**config.mk**
```make
export PLATFORM = asap7
export DESIGN_NAME = jtoutrun_gfx_arb
export DESIGN_NICKNAME = d
export VERILOG_FILES = /design/src/rtl/jtoutrun_gfx_arb.sv
export SDC_FILE = /design/constraint.sdc
export NUM_CORES = 1
export LEC_CHECK = 0
export ABC_AREA = 1
export BUFFER_PORTS_ARGS = -buffer_cell BUFx2_ASAP7_75t_R
export CAP_MARGIN = 40
export CORE_AREA = 1 1 16.1 31.2
export CORNER = BC
export DETAILED_ROUTE_END_ITERATION = 6
export DIE_AREA = 0 0 17.1 32.2
export GPL_TIMING_DRIVEN = 0
export PLACE_DENSITY = 0.73
export SLEW_MARGIN = 20
export SYNTH_ARGS = -nofsm -noshare
export SYNTH_HDL_FRONTEND = slang
export SYNTH_SLANG_ARGS = --single-unit
```
**constraint.sdc**
```tcl
# times in ps, capacitances in fF
create_clock -name clk -period 1200 [get_ports clk]
set_input_delay 240 -clock clk [delete_from_list [all_inputs] [get_ports clk]]
set_output_delay 240 -clock clk [all_outputs]
set_load 0.5 [all_outputs]
```
**src/rtl/jtoutrun_gfx_arb.sv**
```systemverilog
// jtoutrun_gfx_arb
// Shares one 16-bit SDRAM read port among the four 32-bit graphics ROM
// requesters of the Out Run video section (0 char, 1 scroll 1, 2 scroll 2,
// 3 object). Each port keeps a one-entry cache of its last word. Misses are
// served round-robin, and each 32-bit word is fetched as a two-beat burst.
// Optional build macro: JTOUTRUN_ARB_OBJPRIO_EN gives the object port
// priority in every arbitration. Ports 0-2 keep rotating among themselves.
module jtoutrun_gfx_arb #(
    parameter int AW = 20,
    parameter int DW = 32
) (
    input  logic          rst,
    input  logic          clk,
    input  logic          cs0,
    input  logic          cs1,
    input  logic          cs2,
    input  logic          cs3,
    input  logic [AW-1:0] addr0,
    input  logic [AW-1:0] addr1,
    input  logic [AW-1:0] addr2,
    input  logic [AW-1:0] addr3,
    output logic          ok0,
    output logic          ok1,
    output logic          ok2,
    output logic          ok3,
    output logic [DW-1:0] data0,
    output logic [DW-1:0] data1,
    output logic [DW-1:0] data2,
    output logic [DW-1:0] data3,
    output logic          sdram_req,
    output logic [AW:0]   sdram_addr,
    input  logic          sdram_ack,
    input  logic          sdram_dok,
    input  logic [15:0]   sdram_din
);

    typedef enum logic [1:0] {IDLE, REQ, BEAT0, BEAT1} state_t;

    state_t        r_state;
    state_t        w_stateNext;

    logic [3:0]    r_valid;
    logic [AW-1:0] r_last [4];
    logic [DW-1:0] r_data [4];
    logic [1:0]    r_ptr;
    logic [1:0]    r_gnt;
    logic [AW-1:0] r_addr;
    logic [15:0]   r_buf;

    logic [3:0]    w_cs;
    logic [AW-1:0] w_addr [4];
    logic [3:0]    w_hit;
    logic [3:0]    w_miss;
    logic          w_anyMiss;
    logic [1:0]    w_gntIdx;
    logic [1:0]    w_ptrNext;

    assign w_cs      = {cs3, cs2, cs1, cs0};
    assign w_addr[0] = addr0;
    assign w_addr[1] = addr1;
    assign w_addr[2] = addr2;
    assign w_addr[3] = addr3;

    // Hit/miss per port; ok follows the live address so it drops at once
    always_comb begin
        for (int i = 0; i < 4; i++) begin
            w_hit[i]  = r_valid[i] && (r_last[i] == w_addr[i]);
            w_miss[i] = w_cs[i] && !w_hit[i];
        end
    end

    assign w_anyMiss = |w_miss;

    assign ok0 = cs0 && w_hit[0];
    assign ok1 = cs1 && w_hit[1];
    assign ok2 = cs2 && w_hit[2];
    assign ok3 = cs3 && w_hit[3];

    assign data0 = r_data[0];
    assign data1 = r_data[1];
    assign data2 = r_data[2];
    assign data3 = r_data[3];

    assign sdram_addr = {r_addr, 1'b0};

`ifdef JTOUTRUN_ARB_OBJPRIO_EN
    logic [2:0] w_sum;

    // Object port wins outright; the others rotate mod 3 from ptr+1
    always_comb begin
        w_gntIdx  = r_ptr;
        w_ptrNext = r_ptr;
        w_sum     = 3'd0;
        if (w_miss[3]) begin
            w_gntIdx = 2'd3;
        end else begin
            for (int k = 3; k >= 1; k--) begin
                w_sum = {1'b0, r_ptr} + 3'(k);
                if (w_sum >= 3'd3) begin
                    w_sum = w_sum - 3'd3;
                end
                if (w_miss[w_sum[1:0]]) begin
                    w_gntIdx = w_sum[1:0];
                end
            end
            w_ptrNext = w_gntIdx;
        end
    end
`else
    logic [1:0] w_cand;

    // Pick the first missing port searching upward from ptr+1, wrapping mod 4
    always_comb begin
        w_gntIdx = r_ptr;
        w_cand   = r_ptr;
        for (int k = 4; k >= 1; k--) begin
            w_cand = r_ptr + 2'(k);
            if (w_miss[w_cand]) begin
                w_gntIdx = w_cand;
            end
        end
        w_ptrNext = w_gntIdx;
    end
`endif

    // State register; reset returns to IDLE at once, even mid-burst
    always_ff @(posedge clk or posedge rst) begin
        if (rst) begin
            r_state <= IDLE;
        end else begin
            r_state <= w_stateNext;
        end
    end

    // Next state: a beat arriving together with ack is taken as beat 0
    always_comb begin
        w_stateNext = r_state;
        case (r_state)
            IDLE:  if (w_anyMiss) w_stateNext = REQ;
            REQ:   if (sdram_ack) w_stateNext = sdram_dok ? BEAT1 : BEAT0;
            BEAT0: if (sdram_dok) w_stateNext = BEAT1;
            BEAT1: if (sdram_dok) w_stateNext = IDLE;
            default: w_stateNext = IDLE;
        endcase
    end

    // The request is decoded from state, so reset clears it asynchronously
    always_comb begin
        sdram_req = 1'b0;
        if (r_state == REQ) begin
            sdram_req = 1'b1;
        end
    end

    // Grant latch, low-beat buffer and cache fill on the final beat
    always_ff @(posedge clk or posedge rst) begin
        if (rst) begin
            r_valid <= 4'd0;
            r_ptr   <= 2'd0;
            r_gnt   <= 2'd0;
            r_addr  <= '0;
            r_buf   <= 16'd0;
            for (int i = 0; i < 4; i++) begin
                r_last[i] <= '0;
                r_data[i] <= '0;
            end
        end else begin
            case (r_state)
                IDLE: begin
                    if (w_anyMiss) begin
                        r_addr <= w_addr[w_gntIdx];
                        r_gnt  <= w_gntIdx;
                        r_ptr  <= w_ptrNext;
                    end
                end
                REQ: begin
                    if (sdram_ack && sdram_dok) begin
                        r_buf <= sdram_din;
                    end
                end
                BEAT0: begin
                    if (sdram_dok) begin
                        r_buf <= sdram_din;
                    end
                end
                BEAT1: begin
                    if (sdram_dok) begin
                        r_data[r_gnt]  <= {sdram_din, r_buf};
                        r_last[r_gnt]  <= r_addr;
                        r_valid[r_gnt] <= 1'b1;
                    end
                end
                default: ;
            endcase
        end
    end

endmodule

```
==> summary.txt <==
Run status
  • Status: complete, no violations

Setup path
  • Crit Path Category: in -> out
  • CP Launch Type: primary input
  • Crit path capture type: output pin
  • CP arrival: 381 ps
  • Worst Path Required: roughly 960 ps
  • Crit path cell chain: BUFx2 > AND2x2 > AO21x1 > OR5x1 > OR5x1 > NOR2x1 > BUFx2
  • CP max stage delay: between 30 and 40 ps
  • Maximum fanout along the worst path: 4
  • CP max-delay cell: OR5x1

Clock network
  • Cts bufs inserted: 13
  • Root buffer cell: BUFx8
  • Clk pin slew, worst setup/hold paths: 15 ps
  • H-tree depth: 1
  • CTS resizes: 0
  • Worst-Skew Late Latency: 65 ps
  • Hold_buf cts: 0
  • CTS tree: built
  • Longest Clk Path Bufs: 3
  • Setup Fix Bufs, Post-CTS: 0
  • Clock Sinks: 252

Detailed routing
  • Total Routed Length: between 5 and 6 mm
  • Post-route DRC: 0
  • DRT iter0 DRCs: 274
  • M2 WL: 1.723 mm
  • DR pass1 iterations: 4
  • M4 Wirelength: around 570 um
  • Highest routed layer: M5
  • DR WL/cell: about 2.4 um
  • ANT nets after route: 0
  • WL M3: 2.969 mm
  • Drt via density: 6.703
  • Vias: 14,940

Global routing
  • GRT Overall Usage: 11.75%
  • Global route total overflow: 0
  • First-pass GRT wire length: 8.052 mm
  • Largest net degree at the start of global routing: between 50 and 60
  • Number of global-route vias before repair: 13,664

Power and ir drop
  • Pwr dens: 7529 mW/mm^2
  • Comb pwr share: 54.5%
  • Clk pwr share: 11.8%
  • Seq pwr share: about a third
  • Switching share of power: 41.40%
  • Peak VDD IR: 2.823 mV
  • Pint: 1.070 mW
  • Tot Pwr: around 1.8 mW
  • Leak: approximately 110 nW
  • Net load switching power: 0.7563 mW

Die
  • Height of the die: 32.20 um
  • Starting Density: 44.30%
  • Die area: 550.6 um^2
  • # rows: 111
  • Core area: 451.5 um^2
  • Io pins: 258
  • DIE WIDTH: 17.10 um

STA
  • Final Critical Period: 621.1 ps
  • RSZ-0062 raised after global routing: false
  • Fin. max-slew vios: 0
  • Least-Margin Pin Slew: 99.71 ps
  • Max Clock Skew: 6.804 ps
  • Setup TNS: 0 ps
  • Hold slack: 38.15 ps
  • Final-report hold violation count: 0
  • Slew headroom: approximately 69%
  • Setup-failing EPs final: 0
  • Period utilisation layout: 51.76%
  • Max Fclk: 1610 MHz

Finish
  • Diodes inserted: 0
  • Commonest cells after routing, fill and taps aside: BUFx2, DFFASRHQNx1, TIEHIx1
  • Area grow syn2layout: 21.30%
  • Fin nets: 2,104
  • Share of cells above drive strength 1: 24.86%
  • Most common cell after layout, fill and taps aside: BUFx2
  • Layout Utilization: between 50% and 60%

Placed design
  • Detail Placement HPWL: 4.444 mm
  • Port bufs: 256
  • Gp weighted congestion: between 0.6 and 0.7

Synthesis
  • Register area share after synthesis: 47.76%
  • Synth cell types: 34
  • Cells after Synth: 1,473
  • Ys Warns: 1
  • Post-synthesis area per instance: 0.1358 um^2
  • Number of synthesized register bits: 252
  • Post-synthesis cell area: 200.0 um^2

Worst hold path
  • Hold Crit Class: reg -> reg

Flow run
  • Total of max-cap violations: 0
## worst max-delay path, delay by kind of cell
kind / cells / cell delay [ps]
AND/OR/NAND/NOR: 4 / 93
buffers and inverters: 2 / 30
AO/OA/AOI/OAI: 1 / 16
## logic make-up after synthesis
family / Yosys count / synth area share [%]
AND/OR/NAND/NOR: 483 / 21.82
buffers and inverters: 334 / 8.725
AO/OA/AOI/OAI: 353 / 17.71
other: 2 / 0.04373
flip-flops: 252 / 47.76
XOR/XNOR: 49 / 3.936
## sequential cells by signal (all words and copies together) (netlist names)
register,count
r_buf,16
r_last,80
data3,32
r_valid,4
data1,32
data2,32
r_addr,20
r_state,2
data0,32
r_gnt,2
## per-layer routing
| layer | global-route usage [%] | up-vias |
|---|---|---|
| M1 | - | 5400 |
| M2 | 23.81 | 8291 |
| M3 | 27.43 | 1093 |
| M4 | 2.827 | 156 |
| M5 | 2.578 | 0 |
| M6 | 0 | 0 |
| M7 | 0 | - |
## cell usage after synthesis, drive strengths merged
cell type    n  share of area, %
XOR2        29               2.3
AO21       187               8.2
AO22         7              0.46
OA21        63               3.2
AND4         2              0.10
OR4          3              0.15
XNOR2       20               1.6
DFFASRHQN  252                48
TIELO        1             0.022
OR3          7              0.31
AND5         2              0.12
NOR2       216               9.4
OAI21       17              0.99
AOI22        9              0.66
NAND2      142               6.3
AOI21       61               3.6
NAND3        8              0.64
AND2        13              0.57
AND3        75               3.3
OR5          7              0.41
OR2          3              0.13
OA211        2              0.12
INV        250               5.5
AOI221       1              0.10
NOR3         5              0.40
AO221        1             0.073
TIEHI        1             0.022
BUF         84               3.3
OAI22        5              0.36
## final cells by class
type	count	area, um^2
Tap cell	222	6.474
Timing Repair Buffer	261	20.27
Sequential cell	252	95.53
Multi-Input combinational cell	885	86.96
Inverter	250	10.96
Buffer	84	6.517
Clock inverter	6	0.5832
Tie cell	253	11.07
Clock buffer	16	4.272
Fill cell	2404	208.9
## through the flow
stage | worst slack, ps | std cells | area (um^2)
finish | 578.9 | 2229 | 242.6
global route | 576.3 | 2229 | 242.6
CTS | 579.3 | 2229 | 242.6
detailed placement | 579.9 | 2207 | 237.8
global placement | 319.1 | 2202 | 236.1
floorplan | 480.5 | 1724 | 211.0
## path summary, 6_finish.rpt
kind | start | to | slack (ps) | cells past startpoint
worst min-delay path | r_valid[3] | r_valid[3] | 38 | 1
min in group asynchronous | rst | r_valid[1] | 195 | 2
max in group asynchronous | rst | data2[13] | 885 | 4
worst min register to register | r_valid[3] | r_valid[3] | 38 | 1
worst max register to register | r_last[58] | r_addr[8] | 856 | 17
worst max-delay path | addr0[4] | ok0 | 579 | 7
## power groups by stage
| stage | clock (mW) | combinational (mW) | sequential (mW) |
|---|---|---|---|
| final | 0.216 | 0.995 | 0.616 |
| after floorplan | 0 | 0.770 | 0.619 |
| after CTS | 0.216 | 0.994 | 0.616 |
| after detailed placement | 0 | 0.990 | 0.624 |
| after global placement | 0 | 0.978 | 0.632 |
| after global routing | 0.225 | 1.04 | 0.622 |
Note: power is estimated with default switching activity, not from simulation.
